[src/rtl/segment_sampler.sv]
// Proposes a signed value in [from, to]: uniform, or biased high/low via the max/min of K draws.
// A Galois LFSR feeds masked candidates, and each out-of-range candidate is rejected and redrawn a bounded number of times.
module segment_sampler #(
    parameter int WIDTH     = 8,
    parameter int LFSR_W    = 16,
    parameter int MAX_DRAWS = 8,
    parameter int MAX_TRIES = 4
) (
    input  logic                    in_clock,
    input  logic                    in_reset,
    input  logic                    in_enable,
    input  logic                    in_seed_load,
    input  logic [LFSR_W-1:0]       in_seed,
    input  logic                    in_start,
    input  logic signed [WIDTH-1:0] in_from,
    input  logic signed [WIDTH-1:0] in_to,
    input  logic [1:0]              in_chosen_segment_type,
    input  logic signed [WIDTH-1:0] in_chosen_segment_weight,
    output logic                    out_busy,
    output logic                    out_valid,
    output logic signed [WIDTH-1:0] out_proposed_value,
    output logic                    out_error,
    output logic                    out_fallback
);

    localparam int RW = WIDTH + 1;
    localparam int DW = $clog2(MAX_DRAWS + 1);
    localparam int TW = $clog2(MAX_TRIES + 1);
    localparam logic [LFSR_W-1:0] TAPS = LFSR_W'(16'hB400);

    typedef enum logic {S_IDLE, S_DRAW} state_t;

    function automatic logic [LFSR_W-1:0] lfsr_step(input logic [LFSR_W-1:0] s);
        return (s >> 1) ^ (s[0] ? TAPS : '0);
    endfunction

    // Smear the top set bit downward: smallest all-ones value that covers r.
    function automatic logic [RW-1:0] fill_mask(input logic [RW-1:0] r);
        logic [RW-1:0] m;
        m = r;
        for (int i = 0; i < RW; i++) begin
            m = m | (m >> 1);
        end
        return m;
    endfunction

    function automatic logic [DW-1:0] clamp_draws(input logic signed [WIDTH-1:0] w);
        if (w < 1) begin
            return DW'(1);
        end else if (w > MAX_DRAWS) begin
            return DW'(MAX_DRAWS);
        end else begin
            return DW'(w);
        end
    endfunction

    state_t                  state_q, state_d;
    logic [LFSR_W-1:0]       lfsr_q, lfsr_d;
    logic [DW-1:0]           draws_q, draws_d;
    logic [TW-1:0]           tries_q, tries_d;
    logic                    fallback_q, fallback_d;
    logic                    out_valid_q, out_valid_d;
    logic signed [WIDTH-1:0] out_value_q, out_value_d;
    logic                    out_error_q, out_error_d;
    logic                    out_fallback_q, out_fallback_d;

    logic signed [WIDTH-1:0] from_q, from_d;
    logic [1:0]              type_q, type_d;
    logic [DW-1:0]           k_q, k_d;
    logic [RW-1:0]           range_q, range_d;
    logic [RW-1:0]           mask_q, mask_d;
    logic [RW-1:0]           best_q, best_d;

    logic signed [RW-1:0]    from_ext, to_ext, span;
    logic                    start_err;
    logic [LFSR_W-1:0]       lfsr_next;
    logic [RW-1:0]           cand, pick, merged;
    logic                    cand_ok, last_try, take;
    logic [DW-1:0]           draws_inc;

    assign from_ext  = {in_from[WIDTH-1], in_from};
    assign to_ext    = {in_to[WIDTH-1], in_to};
    assign span      = to_ext - from_ext;
    assign start_err = (in_chosen_segment_type == 2'd0) || (in_to < in_from);

    assign lfsr_next = lfsr_step(lfsr_q);
    assign cand      = lfsr_next[RW-1:0] & mask_q;
    assign cand_ok   = cand <= range_q;
    assign last_try  = tries_q == TW'(MAX_TRIES - 1);
    assign take      = cand_ok || last_try;
    // Halving a masked candidate always lands inside the range, so the fallback never rejects.
    assign pick      = cand_ok ? cand : (cand >> 1);
    assign draws_inc = draws_q + DW'(1);

    always_comb begin
        merged = pick;
        if (draws_q != '0) begin
            if (type_q == 2'd2) begin
                merged = (pick > best_q) ? pick : best_q;
            end else begin
                merged = (pick < best_q) ? pick : best_q;
            end
        end
    end

    always_comb begin
        state_d        = state_q;
        lfsr_d         = lfsr_q;
        draws_d        = draws_q;
        tries_d        = tries_q;
        fallback_d     = fallback_q;
        out_valid_d    = 1'b0;
        out_value_d    = out_value_q;
        out_error_d    = out_error_q;
        out_fallback_d = out_fallback_q;
        from_d         = from_q;
        type_d         = type_q;
        k_d            = k_q;
        range_d        = range_q;
        mask_d         = mask_q;
        best_d         = best_q;
        case (state_q)
            S_IDLE: begin
                if (in_seed_load) begin
                    lfsr_d = (in_seed == '0) ? LFSR_W'(1) : in_seed;
                end
                if (in_start) begin
                    if (start_err) begin
                        out_valid_d    = 1'b1;
                        out_error_d    = 1'b1;
                        out_fallback_d = 1'b0;
                        out_value_d    = in_from;
                    end else begin
                        state_d    = S_DRAW;
                        from_d     = in_from;
                        type_d     = in_chosen_segment_type;
                        range_d    = span;
                        mask_d     = fill_mask(span);
                        // A zero-width range needs only one draw whatever the bias.
                        k_d        = (in_chosen_segment_type == 2'd1 || span == '0)
                                     ? DW'(1) : clamp_draws(in_chosen_segment_weight);
                        draws_d    = '0;
                        tries_d    = '0;
                        fallback_d = 1'b0;
                    end
                end
            end
            S_DRAW: begin
                lfsr_d = lfsr_next;
                if (take) begin
                    draws_d    = draws_inc;
                    tries_d    = '0;
                    best_d     = merged;
                    fallback_d = fallback_q | ~cand_ok;
                    if (draws_inc == k_q) begin
                        state_d        = S_IDLE;
                        out_valid_d    = 1'b1;
                        out_value_d    = from_q + merged[WIDTH-1:0];
                        out_error_d    = 1'b0;
                        out_fallback_d = fallback_q | ~cand_ok;
                    end
                end else begin
                    tries_d = tries_q + TW'(1);
                end
            end
            default: state_d = S_IDLE;
        endcase
    end

    always_ff @(posedge in_clock or negedge in_reset) begin
        if (!in_reset) begin
            state_q        <= S_IDLE;
            lfsr_q         <= LFSR_W'(1);
            draws_q        <= '0;
            tries_q        <= '0;
            fallback_q     <= 1'b0;
            out_valid_q    <= 1'b0;
            out_value_q    <= '0;
            out_error_q    <= 1'b0;
            out_fallback_q <= 1'b0;
        end else if (in_enable) begin
            state_q        <= state_d;
            lfsr_q         <= lfsr_d;
            draws_q        <= draws_d;
            tries_q        <= tries_d;
            fallback_q     <= fallback_d;
            out_valid_q    <= out_valid_d;
            out_value_q    <= out_value_d;
            out_error_q    <= out_error_d;
            out_fallback_q <= out_fallback_d;
        end
    end

    // Operand registers are only read in DRAW after being loaded at start, so they carry no reset.
    always_ff @(posedge in_clock) begin
        if (in_enable) begin
            from_q  <= from_d;
            type_q  <= type_d;
            k_q     <= k_d;
            range_q <= range_d;
            mask_q  <= mask_d;
            best_q  <= best_d;
        end
    end

    assign out_busy           = (state_q == S_DRAW);
    assign out_valid          = out_valid_q;
    assign out_proposed_value = out_value_q;
    assign out_error          = out_error_q;
    assign out_fallback       = out_fallback_q;

endmodule

[config.mk]
export PLATFORM = asap7
export DESIGN_NAME = segment_sampler
export DESIGN_NICKNAME = d
export VERILOG_FILES = /design/src/rtl/segment_sampler.sv
export SDC_FILE = /design/constraint.sdc
export NUM_CORES = 1
export LEC_CHECK = 0
export ABC_AREA = 1
export BUFFER_PORTS_ARGS = -buffer_cell BUFx3_ASAP7_75t_R
export CAP_MARGIN = 15
export CORE_ASPECT_RATIO = 1.1
export CORE_MARGIN = 1.2
export CORE_UTILIZATION = 61
export CORNER = BC
export CTS_CLUSTER_DIAMETER = 5
export DETAILED_ROUTE_END_ITERATION = 12
export PLACE_DENSITY_LB_ADDON = 0.25
export SLEW_MARGIN = 20
export SYNTH_ARGS = -nofsm -noshare
export SYNTH_HDL_FRONTEND = slang
export SYNTH_SLANG_ARGS = --single-unit
[constraint.sdc]
# times in ps, capacitances in fF
create_clock -name in_clock -period 656 [get_ports in_clock]
set_input_delay 98.4 -clock in_clock [delete_from_list [all_inputs] [get_ports in_clock]]
set_output_delay 98.4 -clock in_clock [all_outputs]
set_load 10 [all_outputs]
==> impl_results.md, run 1 <==
* Drt first pass iters at 3
* Postcts setup bufs at 0
* Input/output buffers at 58
* CP Max Fanout at 12
* Total wire length at 1830 um
* Max Cap Viol at 0
* Req. time, crit path at 691 ps
* DRC errors left at 0
* CORE AREA at 138 um^2
* Hold Slack at 38.7 ps
* Mapped Avg Cell Area at 0.118 um^2
* Critical path origin: lfsr_q[7]
* Crit-path slowest cell: DFFASRHQNx1
* CTS Hold Bufs at 0
* Post-Synthesis Cell Area at 87.6 um^2
* Antenna cell count at 0
* Most numerous cell in the Yosys netlist: INVx1
* Async S/R FF share, synth at 47.4%
* Worst setup path end: out_proposed_value[7]
* Critical path's most frequent cell: OAI21x1
* Status: complete, no violations
* Gr usage total at 10.8%
* P&R area growth vs syn at 11.0%
* Drt initial violations at 131
* HP Class: flip-flop to flip-flop
* Synth area leader: DFFASRHQNx1
* Post-synth cell types at 37
* Kind of critical path: flip-flop to flip-flop
* First-pass GRT wire length at 2910 um
* CP peak stage delay at 57 ps
* CP startpoint kind: flip-flop
* Synth Register Bits at 76
* Worst-path clk slew at 21 ps
* Tightest Pin Transition at 246 ps
* Final Max Tran Viols at 0
* Global placer's final weighted congestion at 0.595
* Tmin final at 556 ps
* Rel. slew slack at 23.3%
* Top Layer Used: M5
* Fin. Hold Viols at 0
* Post-DR wirelength/cell at 1.97 um
* Die ar. at 207 um^2
* Worst flop-to-flop path startpoint: lfsr_q[7]
* Reg2Reg Depth at 26
* Clock Tree Buf Depth at 2
* Fin crit share at 84.8%
* Worst-Skew Late Latency at 49 ps
* Vias at 6459
* Post-Route Skew at 3.34 ps
* M3 wire length at 996 um
* Top-area cell type share of the netlist area at 15.6%
* Endpoints failing setup at 0
* Sequential element share of the synthesized area at 28.9%
* M4 wire length at 153 um
* IO Pins at 59
* NumNets Final at 883
* Utilization after layout at 70.5%
* CTS buffer count at 9
* Post-route ant nets at 0
* CP Capture Type: flip-flop
* H-tree depth at 3
* Clock sink total at 76
* Arrival @ worst endpoint at 592 ps
* Detailed-routing wirelength on M2 at 623 um
* Post-CTS Resized at 0
* Placed Area at 95.4 um^2
* Vias in the first global route at 6168
* Die H at 15.0 um
* Setup TNS Final at 0 ps
* Largest net degree at the start of global routing at 38
* Synth warn at 1
* Vias per inst at 6.98
* CTS root buffer: BUFx4
* Synth area leaders: DFFASRHQNx1, DFFHQNx1, NOR2x1
* Site Rows at 45
* Highest clock rate at 1.80 GHz
* Final Instance Area at 97.2 um^2
* CTS tree: built
* Mapped Cells at 744
* Initial Util at 63.5%
* Chip Width at 13.8 um
* Reg2reg end: out_proposed_value[7]
* Reg2reg setup slack at 100 ps
* RSZ-0062 raised after global routing: no
* Most used DFF post-synth: DFFHQNx1
* Top post-synthesis cells by count: INVx1, NOR2x1, AO21x1, NAND2x1, OAI21x1
* Gr ovfl total at 0
* Fraction of layout cells with a size suffix above 1 at 20.2%
* Dpl hpwl at 1500 um
[routing by layer]
| layer | global-route usage, % | vias to the layer above |
|---|---|---|
| M6 | 0 | 0 |
| M4 | 2.69 | 51 |
| M2 | 22.3 | 3543 |
| M1 | - | 2523 |
| M5 | 2.90 | 0 |
| M7 | 0 | - |
| M3 | 24.2 | 342 |
[critical path, delay by kind of cell, from the launching register on]
family,cells,cell delay (ps)
buffers and inverters,4,85
AOI/OAI and AO/OA,10,193
and+or+nand+nor,12,200
DFF,1,57
[logic make-up (layout without fill, tap and decap cells)]
| group | after synthesis | in the layout | share of synthesized area, % |
|---|---|---|---|
| compound gates | 222 | 222 | 27.2 |
| xor+xnor | 17 | 17 | 3.16 |
| fa+ha+maj | 6 | 6 | 1.40 |
| buf+inv | 154 | 210 | 8.69 |
| flops | 76 | 76 | 28.9 |
| other cells | 1 | 36 | 0.0500 |
| simple gates | 268 | 268 | 30.5 |
[cell type report]
cell class | count | area, um^2
Fill cell | 744 | 40.6
Sequential cell | 76 | 25.3
Clock buffer | 10 | 0.991
Clock inverter | 6 | 0.802
Multi-Input combinational cell | 513 | 54.6
Tap cell | 90 | 2.62
Tie cell | 36 | 1.57
Inverter | 132 | 5.85
Timing Repair Buffer | 62 | 5.42
[sequential cells by signal, summed over array words and instances (netlist names), 3 cells and up]
name and count:
from_q 8, best_q 9, draws_q 4, mask_q 8, out_proposed_value 8, k_q 4, range_q 9, tries_q 3
lfsr_q 16
[metrics by stage]
stage	instances	setup WS, ps
after floorplan	779	166
after global placement	909	118
after detailed placement	909	106
after CTS	925	102
after global routing	925	80.2
final	925	99.9
[how the worst min path moves through the flow]
stage | end | startpoint | depth (start not counted) | slack (ps)
floorplan | k_q[3] | k_q[3] | 1 | 37
global route | out_proposed_value[0] | out_proposed_value[0] | 1 | 41
global placement | k_q[3] | k_q[3] | 1 | 38
finish | k_q[3] | k_q[3] | 1 | 39
CTS | k_q[3] | k_q[3] | 1 | 39
detailed placement | k_q[3] | k_q[3] | 1 | 38
[layout by cell type, fill, tap and decap left out, drive strengths merged, types with 3 or more instances in the layout]
cell type and n:
OA21 20, AO21 73, AOI22 5, NAND3 21, AO32 5, BUF 72, DFFASRHQN 36, XOR2 15
OR5 3, OA211 7, OR3 3, OAI21 65, NAND2 79, AOI21 39, INV 137, AND3 23
OAI22 5, FA 6, NOR2 109, DFFHQN 40, OR4 5, AND2 20, TIEHI 36
Power of run 1 is left out: the tool's default activity adds up to more than one toggle a clock period on the data nets, which glitch-free logic cannot reach.
==> run 2, diff against run 1 <==
==> constraint.sdc (replaced) <==
# times in ps, capacitances in fF
create_clock -name in_clock -period 539 [get_ports in_clock]
set_input_delay 80.85 -clock in_clock [delete_from_list [all_inputs] [get_ports in_clock]]
set_output_delay 80.85 -clock in_clock [all_outputs]
set_load 10 [all_outputs]
==> impl_results.md, run 2 (synthesis results as in run 1) <==
* Status: complete, no violations
* M4 wire length at 154 um (+0.65%)
* Final Max Tran Viols at 0 (unchanged)
* Biggest register: lfsr_q
* Initial Util at 63.5% (unchanged)
* Rel. slew slack at 50.2% (+27 points)
* Max Cap Viol at 0 (unchanged)
* Drt first pass iters at 4 (+1)
* Post-CTS Resized at 0 (unchanged)
* Hold Slack at 38.6 ps (-0.135 ps)
* NumNets Final at 887 (+0.45%)
* Antenna cell count at 0 (unchanged)
* Chip Width at 13.8 um (unchanged)
* Vias in the first global route at 6262 (+1.5%)
* Fin crit share at 94.5% (+9.8 points)
* CTS Hold Bufs at 0 (unchanged)
* DRC errors left at 0 (unchanged)
* Postcts setup bufs at 0 (unchanged)
* HP Class: input port to async pin
* Global placer's final weighted congestion at 0.591 (-0.74%)
* H-tree depth at 3 (unchanged)
* Total wire length at 1810 um (-0.99%)
* First-pass GRT wire length at 2960 um (+1.8%)
* Largest registers: lfsr_q: 16 flops, best_q: 9 flops, range_q: 9 flops
* Largest register FFs at 16 (unchanged)
* Gr usage total at 10.9% (+0.10 points)
* Largest net degree at the start of global routing at 37 (-2.6%)
* CP startpoint kind: flip-flop
* Dpl hpwl at 1500 um (-0.52%)
* Drt initial violations at 128 (-2.3%)
* Detailed-routing wirelength on M2 at 621 um (-0.32%)
* Highest clock rate at 1.96 GHz (+9.1%)
* Site Rows at 45 (unchanged)
* Most frequent cells in the layout: INVx1, NOR2x1, AO21x1
* Kind of critical path: flip-flop to flip-flop
* RSZ-0062 raised after global routing: no
* Fin. Hold Viols at 0 (unchanged)
* CTS tree: built
* CP Capture Type: flip-flop
* Post-Route Skew at 3.63 ps (+0.287 ps)
* CORE AREA at 138 um^2 (unchanged)
* CTS buffer count at 9 (unchanged)
* Fraction of layout cells with a size suffix above 1 at 20.6% (+0.38 points)
* Tightest Pin Transition at 159 ps (-86.3 ps)
* CTS root buffer: BUFx4
* Arrival @ worst endpoint at 544 ps (-47 ps)
* Post-route ant nets at 0 (unchanged)
* Commonest non-fill, non-tap cell in the layout: INVx1
* Tmin final at 510 ps (-46.4 ps)
* Endpoints failing setup at 0 (unchanged)
* Worst-path clk slew at 19 ps (about the same)
* Worst-Skew Late Latency at 48 ps (about the same)
* Post-DR wirelength/cell at 1.95 um (-1.4%)
* Clock Tree Buf Depth at 2 (unchanged)
* Reg2reg setup slack at 29 ps (-71 ps)
* Die H at 15.0 um (unchanged)
* Gr ovfl total at 0 (unchanged)
* CP Max Fanout at 10 (-2)
* IO Pins at 59 (unchanged)
* Vias at 6446 (-0.20%)
* Die ar. at 207 um^2 (unchanged)
* Vias per inst at 6.94 (-0.63%)
* Setup TNS Final at 0 ps (unchanged)
* P&R area growth vs syn at 11.3%
* Clock sink total at 76 (unchanged)
* Req. time, crit path at 574 ps (-118 ps)
* Input/output buffers at 58 (unchanged)
* Utilization after layout at 70.7% (+0.19 points)
* M3 wire length at 984 um (-1.2%)
-- run 2: changes by cell type in the layout (fill, tap and decap cells not counted) --
cell | before | now
BUFx8 | 0 | 1
INVx3 | 1 | 2
BUFx12 | 0 | 1
CKINVDCx6p67 | 1 | 0
INVx5 | 2 | 0
BUFx3 | 62 | 66
BUFx2 | 1 | 2
INVx4 | 2 | 1
-- run 2: final cells by class --
| cell class | instances | area (um^2) |
|---|---|---|
| Fill cell | 761 | 40.4 |
| Inverter | 132 | 5.85 |
| Multi-Input combinational cell | 513 | 54.6 |
| Clock buffer | 13 | 1.47 |
| Sequential cell | 76 | 25.3 |
| Timing Repair Buffer | 66 | 5.77 |
| Tie cell | 36 | 1.57 |
| Clock inverter | 3 | 0.233 |
| Tap cell | 90 | 2.62 |
-- run 2: final timing paths --
path / end / start / cells after the start
min in group in_clock: k_q[3] / k_q[3] / 1
max in group asynchronous: lfsr_q[0] / in_reset / 1
max reg2reg: out_proposed_value[6] / lfsr_q[7] / 26
min: out_busy / in_reset / 1
max: out_proposed_value[6] / lfsr_q[7] / 26
min reg2reg: k_q[3] / k_q[3] / 1
-- run 2: layer usage --
metal / up-vias / GRT usage [%] / part of all wire, %
M1: 2529 / - / -
M2: 3506 / 22.8 / 34
M3: 360 / 24.6 / 54
M4: 51 / 2.67 / 8.5
M5: 0 / 2.57 / 2.6
M6: 0 / 0 / 0
M7: - / 0 / 0
-- run 2: per-stage QoR --
step           worst slack [ps]  std cells  area [um^2]
5_1_grt                    11.8        929         97.4
2_1_floorplan              48.7        779         89.1
3_3_place_gp               52.4        913         95.7
3_5_place_dp               39.3        913         95.7
6_report                   29.4        929         97.4
4_1_cts                    35.9        929         97.4
-- run 2: worst max-delay path, stage by stage (launching register included) --
cell and delay, ps:
DFFASRHQNx1 56, NOR2x2 20, NOR2x1 20, INVx2 9
NAND2x1 8, NOR2x1 13, NAND2x2 12, NOR3x2 25
NOR2x2 31, NAND2x2 23, XOR2x1 20, AOI21x1 15
NAND3x1 20, INVx1 10, NAND2x1 14, OAI21x1 12
NAND2x1 32, NOR2x1 15, NOR2x1 12, AOI21x1 16
FAx1 28, AOI21x1 16, OAI21x1 18, OAI21x1 12
OAI21x1 11, OAI21x1 11, NAND2x1 10
Power of run 2 is left out for the same reason.
==> run 3, diff against run 2 <==
--- a/config.mk
+++ b/config.mk
@@ -5,12 +5,13 @@
 export SDC_FILE = /design/constraint.sdc
 export NUM_CORES = 1
 export LEC_CHECK = 0
-export ABC_AREA = 1
+export ABC_AREA = 0
+export ABC_CLOCK_PERIOD_IN_PS = 539
 export BUFFER_PORTS_ARGS = -buffer_cell BUFx3_ASAP7_75t_R
 export CAP_MARGIN = 15
 export CORE_ASPECT_RATIO = 1.1
 export CORE_MARGIN = 1.2
-export CORE_UTILIZATION = 61
+export CORE_UTILIZATION = 60
 export CORNER = BC
 export CTS_CLUSTER_DIAMETER = 5
 export DETAILED_ROUTE_END_ITERATION = 12
==> impl_results.md, run 3 <==
* CP Capture Type: flip-flop
* Hold Slack at 37.1 ps (-1.41 ps)
* Biggest register: lfsr_q
* Endpoints failing setup at 0 (unchanged)
* Pwr Total at 0.00194 W
* Post-Synthesis Cell Area at 79.0 um^2 (-9.8%)
* Arrival @ worst endpoint at 561 ps (+17 ps)
* CP Max Fanout at 11 (+1)
* Vias at 5882 (-8.7%)
* Die ar. at 193 um^2 (-6.9%)
* Async S/R FF share, synth at 47.4% (unchanged)
* Largest net degree at the start of global routing at 53 (+43%)
* H-tree depth at 3 (unchanged)
* Status: complete, no violations
* Mapped Cells at 595 (-20%)
* Tmin final at 527 ps (+16.9 ps)
* Drt initial violations at 170 (+33%)
* Post-synth cell types at 52 (+41%)
* Req. time, crit path at 574 ps (about the same)
* DRC errors left at 0 (unchanged)
* Synth Register Bits at 76 (unchanged)
* Psw at 0.000869 W
* Power per cell area at 22300 mW/mm^2
* Tightest Pin Transition at 143 ps (-16.0 ps)
* Worst-path clk slew at 19 ps (about the same)
* Largest registers: lfsr_q: 16 flops, best_q: 9 flops, range_q: 9 flops
* Synth warn at 1 (unchanged)
* NumNets Final at 724 (-18%)
* Post-DR wirelength/cell at 2.21 um (+13%)
* CTS root buffer: BUFx4
* Final Max Tran Viols at 0 (unchanged)
* Largest register FFs at 16 (unchanged)
* CTS buffer count at 9 (unchanged)
* Top-area cell type share of the netlist area at 17.3% (+1.7 points)
* Fin crit share at 97.7% (+3.1 points)
* Die H at 14.4 um (-3.5%)
* Fillers at 648 (-15%)
* HP Class: flip-flop to flip-flop
* IO Pins at 59 (unchanged)
* Compound-Gate Fraction of Synth Area at 28.4% (+1.1 points)
* Setup TNS Final at 0 ps (unchanged)
* Placed cells at 748 (-18%)
* Area of the multi-input gates at 47.7 um^2 (-13%)
* Clock Tree Buf Depth at 2 (unchanged)
* Internal Power at 0.00107 W
* Most frequent cells in the layout: BUFx3, INVx1, NAND2x1
* Gr ovfl total at 0 (unchanged)
* Adder-Cell Fraction of Synth Area at 3.71% (+2.3 points)
* Xor/xnor cell area share of the yosys netlist at 5.93% (+2.8 points)
* Antenna cell count at 0 (unchanged)
* Rel. slew slack at 55.2% (+5.0 points)
* Global placer's final weighted congestion at 0.581 (-1.7%)
* P&R area growth vs syn at 10.5%
* Most used DFF post-synth: DFFHQNx1
* Leakage Power at 53.3 nW
* Highest clock rate at 1.90 GHz (-3.2%)
* Maximum vdd drop at 11700 uV
* Post-Layout Cell Count at 764 (-18%)
* Fin. Hold Viols at 0 (unchanged)
* CTS tree: built
* Kind of critical path: flip-flop to flip-flop
* Worst-Skew Late Latency at 49 ps (about the same)
* Mapped Avg Cell Area at 0.133 um^2 (+13%)
* Chip Width at 13.3 um (-3.5%)
* Combinational Power Share at 69.0%
* Simple logic cell fraction of the synthesized area at 22.4% (-8.1 points)
* Post-Route Skew at 2.94 ps (-0.692 ps)
* Switching Fraction at 44.7%
* Fraction of layout cells with a size suffix above 1 at 34.3% (+14 points)
* CP startpoint kind: flip-flop
* Sequential element share of the synthesized area at 32.0% (+3.1 points)
* Postcts setup bufs at 0 (unchanged)
* Post-route ant nets at 0 (unchanged)
* Gr usage total at 10.7% (-0.18 points)
* CORE AREA at 129 um^2 (-6.4%)
* Max Cap Viol at 0 (unchanged)
* Clock sink total at 76 (unchanged)
* RSZ-0062 raised after global routing: no
* Commonest non-fill, non-tap cell in the layout: BUFx3
* Site Rows at 44 (-2.2%)
* Input/output buffers at 58 (unchanged)
* Drt first pass iters at 4 (unchanged)
* Initial Util at 61.3% (-2.3 points)
* Vias per inst at 7.70 (+11%)
* Vias in the first global route at 5354 (-15%)
* Most numerous cell in the Yosys netlist: INVx1
* Total wire length at 1690 um (-6.7%)
* Clock power share at 8.2%
* Synth area leaders: DFFASRHQNx1, DFFHQNx1, AOI21x1
* Synth area leader: DFFASRHQNx1
* First-pass GRT wire length at 2660 um (-10%)
* Reg area at 25.3 um^2 (unchanged)
* Largest family of logic cells by synthesized area: compound AO/OA/AOI/OAI gates
* Dpl hpwl at 1330 um (-11%)
* Top post-synthesis cells by count: INVx1, NAND2x1, AO21x1, DFFHQNx1, AOI21x1
* Flop pwr share at 22.8%
[run 3: cell count changes after synthesis, sizes merged, moves of 22 or more]
cell   previous run  this run
INV             132        59
AO21             73        45
NAND2            79        48
NOR2            109        26
OAI21            65        18
OR3               3        25
XNOR2             2        24
[run 3: cell type report]
cell class	count	area share, %
inverter	59	2.96
tie	36	1.80
clock inverter	2	0.200
sequential	76	29.0
clock buffer	14	2.00
multi-input combinational	425	54.7
tap	88	2.94
timing repair buffer	64	6.41
[run 3: per-stage QoR]
stage | setup slack (ps) | area [um^2] | util, %
2_1_floorplan | 31.6 | 80.5 | -
3_3_place_gp | 31.6 | 85.4 | 66.2
3_5_place_dp | 20.8 | 85.4 | 66.2
4_1_cts | 17.3 | 87.3 | 67.7
5_1_grt | 0.404 | 87.3 | 67.7
6_report | 12.5 | 87.3 | 67.7
[run 3: routing by layer]
layer  track usage [%]  wire length (um)  vias up
M3                22.9               887      400
M7                   0                 0        -
M2                22.9               570     3237
M6                   0                 0        0
M5                2.91                53        0
M1                   -                 -     2191
M4                3.37               174       54
[run 3: power by group through the flow]
stage	clock network, W	registers, W	logic [W]
detailed placement	0	0.000450	0.00133
floorplan	0	0.000423	0.00129
global route	0.000165	0.000449	0.00138
CTS	0.000159	0.000442	0.00133
global placement	0	0.000448	0.00131
finish	0.000159	0.000443	0.00134
[run 3: what timing repair did]
action | 4_1_cts | 5_1_grt
setup endpoints to repair | 0 | 1
resized for setup | 0 | 0
hold buffers | 0 | 0
[run 3: path summary, 6_finish.rpt]
kind / end / cells after the start / slack, ps / startpoint
setup / recovery: out_proposed_value[4] / 20 / 12 / lfsr_q[8]
hold / removal: range_q[1] / 1 / 37 / range_q[1]
setup reg to reg: out_proposed_value[4] / 20 / 12 / lfsr_q[8]
hold reg to reg: range_q[1] / 1 / 37 / range_q[1]
max in group asynchronous: lfsr_q[0] / 1 / 449 / in_reset
min in group asynchronous: out_proposed_value[3] / 1 / 38 / in_reset
[run 3: cell families (layout without fill, tap and decap cells)]
group / after synthesis / in the layout
AOI/OAI and AO/OA: 193 / 193
buffers and inverters: 93 / 139
adders and majority gates: 19 / 19
DFF: 76 / 76
other: 1 / 36
xor gates and xnor gates: 29 / 29
and+or+nand+nor: 184 / 184
[run 3: critical path: stages, from the launching register on]
cell and delay [ps]:
DFFASRHQNx1 59, NOR2x2 24, AO22x1 27, OR4x1 31, AOI22x1 36, NAND2x2 25, OA21x2 27, XNOR2x2 22
AND5x2 32, AOI211x1 14, AO22x2 30, NOR2x2 16, NOR2x1 9, AO21x1 20, NOR2x1 12, FAx1 22
MAJx2 28, MAJx2 25, XNOR2x1 16, OA211x2 23, AOI21x1 9
(Power assumes the default switching activity.)
